[src/rtl/sram_bist_ctrl.sv]
// March C- built-in self-test controller for single-port OpenRAM macros.
// Sequences 10N ops, compares read data through a latency-matched pipeline, reports fail count and first failure.
module sram_bist_ctrl #(
   parameter int unsigned ADDR_WIDTH     = 6,
   parameter int unsigned DATA_WIDTH     = 33,
   parameter int unsigned WMASK_WIDTH    = 4,
   parameter int unsigned READ_LATENCY   = 1,
   parameter int unsigned FAIL_CNT_WIDTH = 8
) (
   input  logic                      clk,
   input  logic                      rst,
   input  logic                      start,
   input  logic                      abort,
   input  logic [1:0]                pattern_sel,
   output logic                      busy,
   output logic                      done,
   output logic                      pass,
   output logic [FAIL_CNT_WIDTH-1:0] fail_count,
   output logic [ADDR_WIDTH-1:0]     first_fail_addr,
   output logic [2:0]                first_fail_elem,
   output logic                      first_fail_valid,
   output logic                      sram_csb,
   output logic                      sram_web,
   output logic                      sram_spare_wen,
   output logic [WMASK_WIDTH-1:0]    sram_wmask,
   output logic [ADDR_WIDTH-1:0]     sram_addr,
   output logic [DATA_WIDTH-1:0]     sram_din,
   input  logic [DATA_WIDTH-1:0]     sram_dout
);

   localparam logic [ADDR_WIDTH-1:0] ADDR_MAX = '1;

   function automatic logic [DATA_WIDTH-1:0] odd_mask();
      logic [DATA_WIDTH-1:0] m;
      m = '0;
      for (int unsigned j = 0; j < DATA_WIDTH; j++) begin
         m = {m[DATA_WIDTH-2:0], ((DATA_WIDTH - 1 - j) % 2) == 1};
      end
      return m;
   endfunction

   localparam logic [DATA_WIDTH-1:0] ODD_BITS = odd_mask();

   typedef enum logic [1:0] {
      S_IDLE,
      S_RUN,
      S_DRAIN,
      S_DONE
   } state_t;

   typedef struct packed {
      logic [DATA_WIDTH-1:0] exp;
      logic [ADDR_WIDTH-1:0] addr;
      logic [2:0]            elem;
   } cmp_ent_t;

   state_t                    state_q, state_d;
   logic [2:0]                gen_elem_q, gen_elem_d;
   logic [ADDR_WIDTH-1:0]     gen_addr_q, gen_addr_d;
   logic                      gen_ph_q, gen_ph_d;
   logic                      last_q, last_d;
   logic [1:0]                pat_q, pat_d;
   logic [2:0]                drain_q, drain_d;

   logic                      csb_q, csb_d;
   logic                      web_q, web_d;
   logic                      spare_q, spare_d;
   logic [WMASK_WIDTH-1:0]    wmask_q, wmask_d;
   logic [ADDR_WIDTH-1:0]     addr_q, addr_d;
   logic [DATA_WIDTH-1:0]     din_q, din_d;

   // Stage 0 describes the op currently on the SRAM bus; stage READ_LATENCY lines up with sram_dout.
   logic [READ_LATENCY:0]     vld_sr_q, vld_sr_d;
   cmp_ent_t [READ_LATENCY:0] ent_sr_q, ent_sr_d;
   cmp_ent_t                  new_ent, cmp_ent;

   logic [FAIL_CNT_WIDTH-1:0] fail_cnt_q, fail_cnt_d;
   logic [ADDR_WIDTH-1:0]     ff_addr_q, ff_addr_d;
   logic [2:0]                ff_elem_q, ff_elem_d;
   logic                      ff_vld_q, ff_vld_d;
   logic                      pass_q, pass_d;

   logic                      two_op, down, op_rd, op_inv, op_final;
   logic [1:0]                pat_cur;
   logic [DATA_WIDTH-1:0]     bgnd, op_data;
   logic [ADDR_WIDTH-1:0]     end_addr;
   logic                      start_run, issue, mismatch;

   // Current March op decode
   always_comb begin
      two_op   = (gen_elem_q != 3'd0) && (gen_elem_q != 3'd5);
      down     = (gen_elem_q == 3'd3) || (gen_elem_q == 3'd4);
      op_rd    = 1'b1;
      op_inv   = 1'b0;
      case (gen_elem_q)
         3'd0:       op_rd = 1'b0;
         3'd1, 3'd3: begin
            op_rd  = ~gen_ph_q;
            op_inv = gen_ph_q;
         end
         3'd2, 3'd4: begin
            op_rd  = ~gen_ph_q;
            op_inv = ~gen_ph_q;
         end
         default: ;
      endcase
      pat_cur = (state_q == S_IDLE) ? pattern_sel : pat_q;
      case (pat_cur)
         2'd0:    bgnd = '0;
         2'd1:    bgnd = gen_addr_q[0] ? ~ODD_BITS : ODD_BITS;
         2'd2:    bgnd = ODD_BITS;
         default: bgnd = {DATA_WIDTH{gen_addr_q[0]}};
      endcase
      op_data  = op_inv ? ~bgnd : bgnd;
      end_addr = down ? '0 : ADDR_MAX;
      op_final = (gen_elem_q == 3'd5) && (gen_addr_q == ADDR_MAX);
   end

   // FSM next state and status outputs
   always_comb begin
      state_d   = state_q;
      drain_d   = 3'd0;
      busy      = 1'b0;
      done      = 1'b0;
      start_run = 1'b0;
      issue     = 1'b0;
      case (state_q)
         S_IDLE: begin
            if (start && !abort) begin
               state_d   = S_RUN;
               start_run = 1'b1;
               issue     = 1'b1;
            end
         end
         S_RUN: begin
            busy = 1'b1;
            if (last_q) begin
               state_d = S_DRAIN;
            end else begin
               issue = !abort;
            end
         end
         S_DRAIN: begin
            busy    = 1'b1;
            drain_d = drain_q + 3'd1;
            if (drain_q == 3'(READ_LATENCY - 1)) begin
               state_d = S_DONE;
            end
         end
         default: begin
            done    = 1'b1;
            state_d = S_IDLE;
         end
      endcase
      if (abort) begin
         state_d = S_IDLE;
      end
   end

   // Address/element generator and SRAM port
   always_comb begin
      gen_elem_d = gen_elem_q;
      gen_addr_d = gen_addr_q;
      gen_ph_d   = gen_ph_q;
      last_d     = last_q;
      pat_d      = start_run ? pattern_sel : pat_q;
      csb_d      = 1'b1;
      web_d      = 1'b1;
      spare_d    = 1'b0;
      wmask_d    = '0;
      addr_d     = '0;
      din_d      = '0;
      if (issue) begin
         csb_d   = 1'b0;
         web_d   = op_rd;
         spare_d = ~op_rd;
         wmask_d = op_rd ? '0 : '1;
         addr_d  = gen_addr_q;
         din_d   = op_rd ? '0 : op_data;
         last_d  = op_final;
         if (two_op && !gen_ph_q) begin
            gen_ph_d = 1'b1;
         end else begin
            gen_ph_d = 1'b0;
            if (gen_addr_q == end_addr) begin
               gen_elem_d = gen_elem_q + 3'd1;
               gen_addr_d = ((gen_elem_q == 3'd2) || (gen_elem_q == 3'd3)) ? ADDR_MAX : '0;
            end else begin
               gen_addr_d = down ? gen_addr_q - ADDR_WIDTH'(1) : gen_addr_q + ADDR_WIDTH'(1);
            end
         end
      end else if (state_d != S_RUN) begin
         gen_elem_d = 3'd0;
         gen_addr_d = '0;
         gen_ph_d   = 1'b0;
         last_d     = 1'b0;
      end
   end

   // Compare pipeline and result capture
   always_comb begin
      new_ent.exp  = op_data;
      new_ent.addr = gen_addr_q;
      new_ent.elem = gen_elem_q;
      vld_sr_d     = abort ? '0 : {vld_sr_q[READ_LATENCY-1:0], issue && op_rd};
      ent_sr_d     = {ent_sr_q[READ_LATENCY-1:0], new_ent};
      cmp_ent      = ent_sr_q[READ_LATENCY];
      mismatch     = vld_sr_q[READ_LATENCY] && !abort && (sram_dout != cmp_ent.exp);
      fail_cnt_d   = fail_cnt_q;
      ff_addr_d    = ff_addr_q;
      ff_elem_d    = ff_elem_q;
      ff_vld_d     = ff_vld_q;
      pass_d       = pass_q;
      if (start_run) begin
         fail_cnt_d = '0;
         ff_addr_d  = '0;
         ff_elem_d  = 3'd0;
         ff_vld_d   = 1'b0;
      end else if (mismatch) begin
         if (fail_cnt_q != '1) begin
            fail_cnt_d = fail_cnt_q + FAIL_CNT_WIDTH'(1);
         end
         if (!ff_vld_q) begin
            ff_addr_d = cmp_ent.addr;
            ff_elem_d = cmp_ent.elem;
            ff_vld_d  = 1'b1;
         end
      end
      if (start_run || abort) begin
         pass_d = 1'b0;
      end else if ((state_q == S_DRAIN) && (state_d == S_DONE)) begin
         pass_d = (fail_cnt_d == '0);
      end
   end

   always_ff @(posedge clk) begin
      if (rst) begin
         state_q    <= S_IDLE;
         gen_elem_q <= 3'd0;
         gen_addr_q <= '0;
         gen_ph_q   <= 1'b0;
         last_q     <= 1'b0;
         pat_q      <= 2'd0;
         drain_q    <= 3'd0;
         csb_q      <= 1'b1;
         web_q      <= 1'b1;
         spare_q    <= 1'b0;
         wmask_q    <= '0;
         addr_q     <= '0;
         din_q      <= '0;
         vld_sr_q   <= '0;
         ent_sr_q   <= '0;
         fail_cnt_q <= '0;
         ff_addr_q  <= '0;
         ff_elem_q  <= 3'd0;
         ff_vld_q   <= 1'b0;
         pass_q     <= 1'b0;
      end else begin
         state_q    <= state_d;
         gen_elem_q <= gen_elem_d;
         gen_addr_q <= gen_addr_d;
         gen_ph_q   <= gen_ph_d;
         last_q     <= last_d;
         pat_q      <= pat_d;
         drain_q    <= drain_d;
         csb_q      <= csb_d;
         web_q      <= web_d;
         spare_q    <= spare_d;
         wmask_q    <= wmask_d;
         addr_q     <= addr_d;
         din_q      <= din_d;
         vld_sr_q   <= vld_sr_d;
         ent_sr_q   <= ent_sr_d;
         fail_cnt_q <= fail_cnt_d;
         ff_addr_q  <= ff_addr_d;
         ff_elem_q  <= ff_elem_d;
         ff_vld_q   <= ff_vld_d;
         pass_q     <= pass_d;
      end
   end

   assign pass             = pass_q;
   assign fail_count       = fail_cnt_q;
   assign first_fail_addr  = ff_addr_q;
   assign first_fail_elem  = ff_elem_q;
   assign first_fail_valid = ff_vld_q;
   assign sram_csb         = csb_q;
   assign sram_web         = web_q;
   assign sram_spare_wen   = spare_q;
   assign sram_wmask       = wmask_q;
   assign sram_addr        = addr_q;
   assign sram_din         = din_q;

endmodule
[config.mk]
export PLATFORM = ihp-sg13g2
export DESIGN_NAME = sram_bist_ctrl
export DESIGN_NICKNAME = d
export VERILOG_FILES = /design/src/rtl/sram_bist_ctrl.sv
export SDC_FILE = /design/constraint.sdc
export NUM_CORES = 1
export LEC_CHECK = 0
export ABC_AREA = 1
export BUFFER_PORTS_ARGS = -buffer_cell sg13g2_buf_2
export CORE_MARGIN = 20
export CORE_UTILIZATION = 58
export DETAILED_ROUTE_END_ITERATION = 8
export PLACE_DENSITY = 0.95
export SLEW_MARGIN = 30
export SYNTH_ARGS = -nofsm -noshare
export SYNTH_HDL_FRONTEND = slang
export SYNTH_SLANG_ARGS = --single-unit
export TNS_END_PERCENT = 30
[constraint.sdc]
create_clock -name clk -period 3.3 [get_ports clk]
set_input_delay 0.165 -clock clk [delete_from_list [all_inputs] [get_ports clk]]
set_output_delay 0.165 -clock clk [all_outputs]
set_load 0.005 [all_outputs]
==> results of run 1 <==
==> worst max path at each step <==
stage,startpoint,to,slack [ns]
after floorplan,gen_elem_q[1],gen_addr_q[4],2.02
after global placement,sram_dout[8],first_fail_addr[3],1.85
after detailed placement,sram_dout[8],first_fail_addr[3],1.77
after CTS,cmp_ent[39],first_fail_addr[3],1.77
after global routing,cmp_ent[39],first_fail_addr[3],1.61
final,gen_elem_q[0],gen_elem_q[1],1.70
==> cell usage after synthesis, types with 3 or more instances <==
cell type and n:
o21ai_1 18, inv_1 58, nand3_1 16, nand2_2 3, buf_1 38, nor3_1 7, nor2b_1 24, nor2_2 9
nand2b_1 4, nand2_1 70, a221oi_1 5, nand4_1 3, nand3b_1 4, nor2_1 67, dfrbpq_1 72, xnor2_1 9
a21oi_1 27
==> flip-flops by register name, summed over array words and instances (netlist names), 3 cells and up <==
register,flops
fail_count,8
cmp_ent,11
ent_sr_d,11
first_fail_addr,6
drain_q,3
sram_addr,6
first_fail_elem,3
gen_addr_q,6
gen_elem_q,3
==> layer usage <==
metal / vias up / global-route usage / share of wire
Metal4: 2 / 0.00215 / 0.045
Metal2: 1452 / 0.275 / 0.63
Metal3: 126 / 0.104 / 0.32
Metal1: 1717 / - / -
Metal5: - / 0 / 0.0017
==> kinds of logic after synthesis <==
kind of cell              count (synthesis)  share of synthesized area
xor gates and xnor gates                 11                     0.0242
other                                     1                    0.00110
and+or+nand+nor                         215                      0.269
buffers and inverters                    99                     0.0931
DFF                                      72                      0.534
AOI/OAI and AO/OA                        53                     0.0791
==> power by group through the flow <==
stage               Clock [mW]  Sequential, mW  Combinational, mW
floorplan                    0            1.22             0.0591
global placement             0            1.22             0.0989
detailed placement           0            1.22              0.104
CTS                      0.612            1.20              0.106
global route             0.644            1.20              0.121
finish                   0.605            1.20              0.109
==> through the flow <==
stage | hold slack [ns] | power (mW) | setup slack (ns)
after floorplan | 0.229 | 1.27 | 2.02
after global placement | 0.248 | 1.31 | 1.85
after detailed placement | 0.250 | 1.32 | 1.77
after CTS | 0.0546 | 1.92 | 1.77
after global routing | 0.0531 | 1.97 | 1.61
final | 0.0648 | 1.92 | 1.70
==> cell type report <==
type	instances	area, um2
Sequential cell	72	3530
Fill cell	451	2550
Multi-Input combinational cell	279	2460
Timing Repair Buffer	118	1060
Tie cell	72	523
Clock buffer	17	392
Inverter	60	330
Clock inverter	8	43.5
==> worst min-delay path, cell delays in order <==
cell and delay, ns:
buf_2 0.07, inv_1 0.06, a21oi_1 0.07
==> layout by cell type, fill, tap and decap left out, types with 2 or more instances in the layout <==
cell type | Yosys | final
buf_8 | 0 | 16
o21ai_1 | 18 | 18
a21oi_1 | 27 | 27
buf_2 | 1 | 105
xnor2_1 | 9 | 9
nand3_1 | 16 | 16
nor4_1 | 2 | 2
inv_1 | 58 | 66
nor3_1 | 7 | 7
nand2b_1 | 4 | 4
nor2b_1 | 24 | 24
nand2_1 | 70 | 70
tiehi | 1 | 72
dfrbpq_1 | 72 | 72
nand3b_1 | 4 | 4
and2_1 | 2 | 2
nor2_1 | 67 | 67
nor2_2 | 9 | 9
a21oi_2 | 2 | 2
xor2_1 | 2 | 2
nand2_2 | 3 | 3
a221oi_1 | 5 | 5
inv_2 | 2 | 2
buf_1 | 38 | 12
nand4_1 | 3 | 3
==> results.txt, run 1 <==
- The run finished, with violations left.
- The final reports fail on max-fanout violations.
- Hold depth: 3
- The via count of the first global-routing pass came to 3,176.
- Portion of the post-synthesis area used by sequential elements: 0.534
- Floorplan die area: 21,500 um2
- Overall routing resource usage: 0.0896
- Together, buffers and inverters on the worst path number 1.
- The synthesized netlist occupies a cell area of 6610 um2.
- The repair_antennas step left the layout with diodes totalling 0.
* Antenna violations before repair: 0
- After technology mapping, the gate count stands at around 450.
- Including well taps, the total number of placed cells is 600.
- The total area inside the core boundary comes to 10,900 um2.
- For this configuration, the core starts out at a cell density of 0.608.
* Pin count of the biggest net entering global routing: 17
- Counting distinct cell types in the post-synthesis netlist gives 29.
* Die span in x: 147 um
- Leak pwr: 216 nW
* CTS tree: built
- Share of total power in combinational logic: 0.057
- Buffers on Ports: between 100 and 150
- The number of cells on the worst reg-to-reg path is 10.
* Hold path startpoint: pattern_sel[0]
* Clock latency at the later pin of the worst-skew pair: between 0.3 and 0.4 ns
* Detailed Routing Iterations Pass 1: 4
* Path type of the worst min-delay path: input port to flip-flop
* Stages on the worst setup path: 10
* CTS Root Cell: buf_4
* Vertical extent of the die: 147 um
- Wire length of the first global-routing pass: approximately 21 mm
* Unrepaired setup endpoints after global routing: no
- Non-filler cells, final: between 600 and 700
- By startpoint and endpoint, the worst setup path is classified as flip-flop to flip-flop.
* CTS Buffer Depth: 2
- Capture endpoint of the worst hold path: pat_q[0]
* CTS buffer count: 17
- Vias per std cell: 5.27
* Portion of total power attributed to the clock network: 0.315
- For this run, the top clock speed supported by timing is between 600 and 700 MHz.
* Launching point of the worst reg2reg path: gen_elem_q[0]
* Cell types with the largest area share after synthesis: dfrbpq_1 (53%), nand2_1 (7.7%), nor2_1 (7.4%)
- Half-perimeter wire length after detailed placement: approximately 11 mm
- Total placed instance area: 7880 um2
* Clock tree skew after final layout: between 0.003 and 0.004 ns
- For this design the top-level I/O count stands at roughly 110.
* Vias: 3,297
* Endpoints failing hold: 0
- The number of max-slew violations in the final report came to 0.
* Slowest library cell on the worst path: dfrbpq_1
- Critical register-to-register path endpoint: gen_elem_q[1]
* Register bit count reported by yosys: 72
- In this run the post-CTS setup repair buffer count came out at 0.
- Once layout is done, the placed cells without fillers occupy between 8000 and 9000 um2.
- WL/cell: 22.2 um
* Grt total ovfl: 0
- Crit path cell chain: nor2_2 > nor2_2 > inv_2 > nand2_2 > xnor2_1 > nor4_2 > a21oi_2 > nor2_2 > o21ai_1 > a21oi_1
* Clock edge transition at the registers on the reported setup and hold paths: around 0.03 ns
* Switching Share: 0.158
* Required time of the critical path: about 3.5 ns
* Area fraction of the dominant cell type after synthesis: 0.534
- Internal power summed over all cells: around 1.6 mW
* Number of warnings issued by yosys: 1
- Counting stages on the worst path, the most repeated cell is nor2_2.
* R2r setup slk: roughly 1.7 ns
- Routed Metal3 length: approximately 4.5 mm
- Remaining design rule violation count: 0
- The most used flip-flop cell after synthesis is dfrbpq_1.
* Library cell with the largest summed area after synthesis: dfrbpq_1
- Final weighted congestion of routability-driven global placement: between 0.5 and 0.6
- Post-layout minimum cycle time: ~1.6 ns
- Pins over their fanout limit: 1
- Number of tap cells inserted: 0
- Grouping stages by cell kind, the critical path spends the most delay in simple AND/OR/NAND/NOR gates.
- The worst setup path is captured at a flip-flop.
- Arrival @ worst endpoint: approximately 1.8 ns
- In the final layout, the share of cells above drive strength 1 is 0.225.
- The floorplan has 27 rows.
* Finish-stage setup viols: 0
- In the finished design, the share of the clock period the worst path needs comes to 0.484.
- Compared with the post-synthesis result, the final layout area differs by 26.1%.
- For the pin with the worst max-slew slack, the measured transition is roughly 0.28 ns.
* Core Util, Final: 0.766
- Number of instances resized during post-cts repair: 0
- Across the run, the number of max-cap violations was 0.
- Maximum level of the CTS H-tree: 4
- Wires add up to between 10 and 15 mm.
* Relative contribution of sequential cells to total power: 0.628
* Startpoint kind of the worst setup timing path: flip-flop
* CTS Sinks: 72
- The largest single stage delay on the critical path is 0.23 ns.
* Mean Syn Cell Area: between 10 and 15 um2
- The worst-case IR drop observed on VDD is about 3.3 mV.
* Metal2 layer wirelength in the final routing: 8.76 mm
- The first routing iteration left roughly 190 violations.
- Count of nets after finishing: about 660
- Adding up every negative setup slack in the final design gives 0 ns.
* Worst rel slew slack: 0.890
* Sw power: approximately 0.30 mW
- Routed Antenna Nets: 0
- Dividing total power by cell area gives a power density of 230 nW/um2.
- Buffers inserted to repair hold after CTS numbered 1.
* Critical-path maximum fanout: 7
- Wire length on Metal4: ~620 um
Power figures use the tool's default switching activity.
==> run 2: changes to the inputs <==
Settings changed: CORE_UTILIZATION 58 to 53, PLACE_DENSITY 0.95 to 0.88.
Clock period 3.3 ns to 1.63 ns, I/O delays scaled along.
==> results.txt, run 2 (synthesis gave the netlist of run 1 again) <==
* Violations in the final reports: max-fanout violations (unchanged)
- Final slew viol count: 0 (unchanged)
- The number of iterations in the first detailed-routing pass came to 4 (unchanged).
- The global router's overall resource usage is 0.0756 (was 0.0896).
* Kind of cell with the highest combined delay on the critical path: simple AND/OR/NAND/NOR gates (unchanged)
* Number of fill cells in the layout: 551 (was 451)
- The ratio of total power to cell area came to 457 nW/um2 (was 230 nW/um2).
- Highest Clock Rate: 632 MHz (was 627 MHz)
- The fraction of layout instances using a drive strength above 1 was 0.232 (was 0.225).
- The wire length on Metal4 came to 392 um (was 620 um).
* Final-layout worst hold slack: 0.0432 ns (was 0.0648 ns)
* Finish-stage setup viols: 0 (unchanged)
- The total length of routed wires was 12.9 mm (was 13.9 mm).
- The number of cells in the finished layout apart from fillers was 642 (was 626).
* Most common cell after layout, fill and taps aside: buf_2 (unchanged)
- Crit path cell chain: nand2_1 > nand2_1 > nand2_2 > xnor2_1 > nor4_2 > a21oi_2 > buf_1 > nor2_2 > o21ai_1 > a21oi_1 (was nor2_2 > nor2_2 > inv_2 > nand2_2 > xnor2_1 > nor4_2 > a21oi_2 > nor2_2 > o21ai_1 > a21oi_1).
- The routed wire length on Metal3 came to 4.73 mm (was 4.51 mm).
- Post-synthesis to final-layout area growth: 28.6% (was 26.1%)
- The total buffers and inverters traversed by the critical path is 1 (unchanged).
* Number of tap cells inserted: 0 (unchanged)
- The number of violations reported at the end of detailed-routing iteration 0 is 197 (was 189).
- The reported max-cap violation count is 0 (unchanged).
* Final cell area excluding filler cells: 8500 um2 (was 8330 um2)
* CTS Sinks: 72 (unchanged)
- The largest buffer count on any clock path is 2 (unchanged).
- Required time of the critical path: 1.83 ns (was 3.50 ns)
* Wire length of the first global-routing pass: 19.7 mm (was 21.3 mm)
- Run status: finished, violations left (unchanged)
- The post-route DRC violation count was 0 (unchanged).
- The detailed-route wire length per cell came to 20.2 um (was 22.2 um).
* Final weighted congestion of routability-driven global placement: 0.592 (was 0.508)
* Floorplan die area: 23,000 um2 (was 21,500 um2)
* Slowest library cell on the worst path: dfrbpq_2 (was dfrbpq_1)
- Post-layout power: 3.88 mW (was 1.92 mW)
- The post-placement worst setup slack was 0.0912 ns (was 1.77 ns).
* CTS buffer count: 17 (unchanged)
- Worst rel slew slack: 0.891 (was 0.890)
* Clock tree skew after final layout: 0.00361 ns (was 0.00382 ns)
- Vias: 3,216 (was 3,297)
- Maximum vdd drop: 4.99 mV (was 3.26 mV)
- The global-route congestion overflow total was 0 (unchanged).
* Endpoints failing hold: 0 (unchanged)
- The number of max-fanout violations in the final report is 1 (unchanged).
- Metal2 layer wirelength in the final routing: 7.82 mm (was 8.76 mm)
* Antenna diodes: 0 (unchanged)
- Count of nets after finishing: 675 (was 659)
- The insertion delay of the later-clocked pin in the worst-skew pair was 0.33 ns (about the same).
- Total placed instance area: 7930 um2 (was 7880 um2)
- Final sum of negative setup slack: 0 ns (unchanged)
- The critical path endpoint category was a flip-flop (unchanged).
- The cell type with the highest occurrence count on the critical path is nand2_1 (was nor2_2).
- Half-perimeter wire length after detailed placement: 10.5 mm (was 11.3 mm)
- The final critical delay including setup and external delays came to 1.58 ns (was 1.60 ns).
- Commonest cells after routing, fill and taps aside: buf_2 (106), tiehi (72), dfrbpq_1 (70) (was buf_2 (105), dfrbpq_1 (72), tiehi (72)).
- CTS Root Cell: buf_4 (unchanged)
- Number of global-route vias before repair: 3,106 (was 3,176)
- The maximum fanout count along the critical path is 7 (unchanged).
- Pin count of the biggest net entering global routing: 17 (unchanged)
- Maximum level of the CTS H-tree: 4 (unchanged)
- The die height was 152 um (was 147 um).
- Core Util, Final: 0.721 (was 0.766)
- Area taken by flip-flops and latches: 3530 um2 (about the same)
* Worst Max-Slew Pin Slew: 0.273 ns (was 0.276 ns)
- Path type of the worst min-delay path: input port to flip-flop (unchanged)
- The placed instance count is 605 (was 600).
- The ratio of final minimum period to clock period was 0.971 (was 0.484).
- The sort of element at the start of the critical path is a flip-flop (unchanged).
- Cell Rows: 28 (was 27)
- The smallest setup slack after layout is 0.0473 ns (was 1.70 ns).
- Core Footprint: 11,800 um2 (was 10,900 um2)
* Die span in x: 152 um (was 147 um)
- Critical path class: flip-flop to flip-flop (unchanged)
- Antenna violations before repair: 0 (unchanged)
- Starting density of the core: 0.561 (was 0.608)
- The area of the multi-input gates is 2470 um2 (was 2460 um2).
- The clock tree from TritonCTS is built (unchanged).
* Leak pwr: 256 nW (was 216 nW)
- Arrival @ worst endpoint: 1.78 ns (was 1.80 ns)
* Slowest Stage Delay on Critical Path: 0.22 ns (was 0.23 ns)
- Routed Antenna Nets: 0 (unchanged)
- Vias per std cell: 5.01 (was 5.27)
* Clock edge transition at the registers on the reported setup and hold paths: 0.03 ns (about the same)
- Count of boundary I/O pins: 106 (unchanged)
- The count of buffers from port buffering came to 105 (unchanged).
## run 2: cell types whose count changed in the layout (fill, tap and decap cells not counted), moves of 2 or more
cell	delta
dfrbpq_2	+2
dfrbpq_1	-2
buf_1	+12
dlygate4sd3_1	+2
## run 2: repair_timing
action	4_1_cts	5_1_grt
endpoints found under the setup margin	0	10
setup buffers	0	9
gates resized for setup	0	6
hold endpoints to repair	6	0
hold buffers	3	0
## run 2: worst paths after layout
check | start | end | slack, ns | cells past startpoint
worst min-delay path | abort | pat_q[0] | 0.04 | 3
worst max-delay path | gen_elem_q[1] | gen_elem_q[1] | 0.05 | 10
worst min register to register | ent_sr_d[47] | cmp_ent[5] | 0.26 | 1
worst max register to register | gen_elem_q[1] | gen_elem_q[1] | 0.05 | 10
## run 2: report_power, final
part           switching [mW]  internal, mW
Sequential             0.0114          2.43
Combinational           0.128        0.0934
Clock                   0.472         0.753
## run 2: layout make-up
class                      count  area share
sequential                    72       0.415
multi-input combinational    279       0.291
timing repair buffer         134       0.142
tie                           72      0.0615
clock buffer                  17      0.0461
inverter                      60      0.0391
clock inverter                 8     0.00512
## run 2: worst min-delay path: cells and delay by family
kind	cells	cell delay [ns]
AND/OR/NAND/NOR	1	0.07
buffers and inverters	1	0.07
AO/OA/AOI/OAI	1	0.08
## run 2: layer usage
metal	track usage	share of wire	vias to the layer above
Metal5	0	0.00070	-
Metal4	0	0.030	3
Metal2	0.210	0.60	1399
Metal3	0.106	0.37	70
Metal1	-	-	1744
==> run 3: changes to the inputs <==
Settings changed: ABC_AREA 1 to unset.
==> results.txt, run 3 <==
- Run status: finished, violations left (unchanged)
* Violations in the final reports: max-fanout violations (unchanged)
- The fraction of layout instances using a drive strength above 1 came to 0.224 (was 0.232).
- Remaining design rule violation count: 0 (unchanged)
* Area taken by flip-flops and latches: 3530 um2 (about the same)
* Arrival @ worst endpoint: 1.70 ns (was 1.78 ns)
* Wire length of the first global-routing pass: 20.4 mm (was 19.7 mm)
- Pin count of the biggest net entering global routing: 17 (unchanged)
- The floorplan die area came to 22,900 um2 (was 23,000 um2).
- Worst R2R Path Depth: 8 (was 10)
- Drt initial violations: 182 (was 197)
* Maximum level of the CTS H-tree: 4 (unchanged)
* Register bit count reported by yosys: 72 (unchanged)
- Critical-path maximum fanout: 5 (was 7)
- CTS Sinks: 72 (unchanged)
* Final cell area excluding filler cells: 8380 um2 (was 8500 um2)
- The launch point of the worst hold path is pattern_sel[0] (was abort).
- Unrepaired setup endpoints after global routing: no
* Half-perimeter wire length after detailed placement: 10.5 mm (about the same)
- Launching point of the worst reg2reg path: cmp_ent[40] (was gen_elem_q[1])
* Top FF cell, synth: dfrbpq_1 (unchanged)
- Cell types with the largest area share after synthesis: dfrbpq_1 (54%), buf_1 (4.9%), nor2_1 (4.9%) (was dfrbpq_1 (53%), nand2_1 (7.7%), nor2_1 (7.4%))
* Count of boundary I/O pins: 106 (unchanged)
- The site row count is 28 (unchanged).
- Number of tap cells inserted: 0 (unchanged)
* Least setup slack across all paths after layout: 0.142 ns (was 0.0473 ns)
- Critical path endpoint category: flip-flop (unchanged)
- Total placed instance area: 7890 um2 (was 7930 um2)
- The die height is 151 um (was 152 um).
- Metal2 layer wirelength in the final routing: 8.01 mm (was 7.82 mm)
* Core Util, Final: 0.714 (was 0.721)
* Count of nets after finishing: 617 (was 675)
- Capture endpoint of the worst hold path: pat_q[0] (unchanged)
- The routed wire length on Metal3 came to 4.93 mm (was 4.73 mm).
- Post-route fraction of the period consumed by the critical path: 0.913 (was 0.971)
- Worst rel slew slack: 0.898 (was 0.891)
- Commonest cells after routing, fill and taps aside: buf_2 (107), dfrbpq_1 (72), tiehi (72) (was buf_2 (106), tiehi (72), dfrbpq_1 (70)).
* Ratio of total power to cell area: 454 nW/um2 (was 457 nW/um2)
- Footprint of the multi-input gates: 2610 um2 (was 2470 um2)
- Number of global-route vias before repair: 3,053 (was 3,106)
- The count of inserted antenna diode cells came to 0 (unchanged).
* Highest signal layer in the routed design: Metal4 (was Metal5)
- R2r setup slk: 0.14 ns (was 0.05 ns)
- Final weighted congestion of routability-driven global placement: 0.614 (was 0.592)
- Final sum of negative setup slack: 0 ns (unchanged)
- The number of max-slew violations in the final report is 0 (unchanged).
* Detailed Routing Iterations Pass 1: 4 (unchanged)
- List of most frequent post-synthesis cells: dfrbpq_1 (72), buf_1 (44), nor2_1 (44) (was dfrbpq_1 (72), nand2_1 (70), nor2_1 (67)).
- The total length of routed wires is 13.3 mm (was 12.9 mm).
- The critical path data required time is 1.84 ns (was 1.83 ns).
- The final number of hold-violating endpoints was 0 (unchanged).
- CTS Root Cell: buf_4 (unchanged)
- The cell count after synthesis is 399 (was 451).
- The sort of element at the start of the critical path is a flip-flop (unchanged).
* Buffers on Ports: 105 (unchanged)
- Pins over their fanout limit: 1 (unchanged)
- Unique masters post-synth: 32 (was 29)
- Routed Antenna Nets: 0 (unchanged)
- Path type of the worst min-delay path: input port to flip-flop (unchanged)
- The detailed-route wire length per cell came to 22.8 um (was 20.2 um).
- Clock latency at the later pin of the worst-skew pair: 0.33 ns (about the same)
* Wire length on Metal4: 347 um (was 392 um)
- Mean Syn Cell Area: 16.5 um2 (was 14.7 um2)
- The dominant cell by count in the synthesized netlist is dfrbpq_1 (unchanged).
- Library cell with the largest summed area after synthesis: dfrbpq_1 (unchanged)
- CTS Buffer Depth: 2 (unchanged)
- The commonest non-fill, non-tap cell in the layout is buf_2 (unchanged).
- Post-layout minimum cycle time: 1.49 ns (was 1.58 ns)
- Clock edge transition at the registers on the reported setup and hold paths: 0.03 ns (about the same)
* CTS tree: built (unchanged)
* Leak pwr: 259 nW (was 256 nW)
* Max cap viols: 0 (unchanged)
- Number of warnings issued by yosys: 1 (unchanged)
- The number of buffers added by the clock tree synthesis step was 17 (unchanged).
- Mapped cell area: 6580 um2 (was 6610 um2)
- Die span in x: 151 um (was 152 um)
- Clock tree skew after final layout: 0.00597 ns (was 0.00361 ns)
* Critical path class: flip-flop to flip-flop (unchanged)
- The number of inserted filler cells in the final layout was 526 (was 551).
* Hold depth: 3 (unchanged)
- The slew of the pin with the lowest slew margin came to 0.256 ns (was 0.273 ns).
- The global router's overall resource usage is 0.0780 (was 0.0756).
- Critical register-to-register path endpoint: pass (was gen_elem_q[1])
- Antenna violations before repair: 0 (unchanged)
- Vias per std cell: 5.39 (was 5.01)
- Grt total ovfl: 0 (unchanged)
* Worst slack at placement: 0.0957 ns (was 0.0912 ns)
* Finish-stage setup viols: 0 (unchanged)
* Portion of the post-synthesis area used by sequential elements: 0.536 (was 0.534)
- Area fraction of the dominant cell type after synthesis: 0.536 (was 0.534)
* Highest Clock Rate: 672 MHz (was 632 MHz)
- The worst IR drop on VDD was 5.04 mV (was 4.99 mV).
- The detailed-route via count came to 3,150 (was 3,216).
* Core Footprint: 11,700 um2 (was 11,800 um2)
- The post-synthesis to final-layout area growth was 27.4% (was 28.6%).
- The initial cell density of the core is 0.561 (about the same).
==> run 3: changes by cell type after synthesis, sizes merged, moves of 10 or more <==
cell and delta:
buf +10, inv -45, mux2 +10, nand2 -46
nor2 -30
==> run 3: layout make-up <==
class	count	share of cell area
multi-input cells	262	0.311
flip-flops and latches	72	0.421
clock buffers	17	0.0468
tie cells	72	0.0623
inverters	15	0.00974
repair buffers	138	0.144
clock inverters	8	0.00519
==> run 3: how the worst max path moves through the flow <==
stage | from | to | cells after the start
2_1_floorplan | gen_elem_q[1] | gen_addr_q[2] | 8
3_3_place_gp | cmp_ent[40] | first_fail_addr[0] | 8
3_5_place_dp | gen_elem_q[0] | gen_addr_q[2] | 7
4_1_cts | gen_elem_q[0] | gen_addr_q[2] | 7
5_1_grt | cmp_ent[40] | first_fail_addr[3] | 9
6_report | cmp_ent[40] | pass | 8
==> run 3: metal layers <==
layer	vias to the layer above	GRT usage
Metal5	-	0
Metal1	1692	-
Metal2	1382	0.221
Metal4	0	0.000592
Metal3	76	0.105
==> run 3: worst max-delay path: stages (launching register included) <==
cell,delay [ns]
dfrbpq_1,0.22
and3_1,0.13
nand4_1,0.14
a22oi_1,0.19
buf_1,0.12
a21oi_1,0.16
or3_1,0.17
a22oi_1,0.10
a21o_1,0.13
==> run 3: logic make-up after synthesis <==
family | synth area share
multiplexers | 0.0279
flip-flops | 0.536
AO/OA/AOI/OAI | 0.110
XOR/XNOR | 0.0221
other | 0.00110
AND/OR/NAND/NOR | 0.235
buffers and inverters | 0.0678
==> run 3: stage by stage <==
step	hold WS, ns	instances	power [mW]
after global routing	0.00726	584	3.91
after global placement	0.238	555	2.58
after detailed placement	0.241	555	2.58
after CTS	0.0178	581	3.82
final	0.0278	584	3.80
after floorplan	0.226	470	2.51
==> run 3: report_power, final <==
part           switching (mW)  internal, mW
Sequential            0.00730          2.40
Combinational          0.0885        0.0669
Clock                   0.483         0.753
==> run 3: timing repair <==
action                                  CTS  global route
setup buffers                             0             3
resized for setup                         0             3
endpoints found under the hold margin     3             0
endpoints found under the setup margin    0            12
hold buffers                              1             0
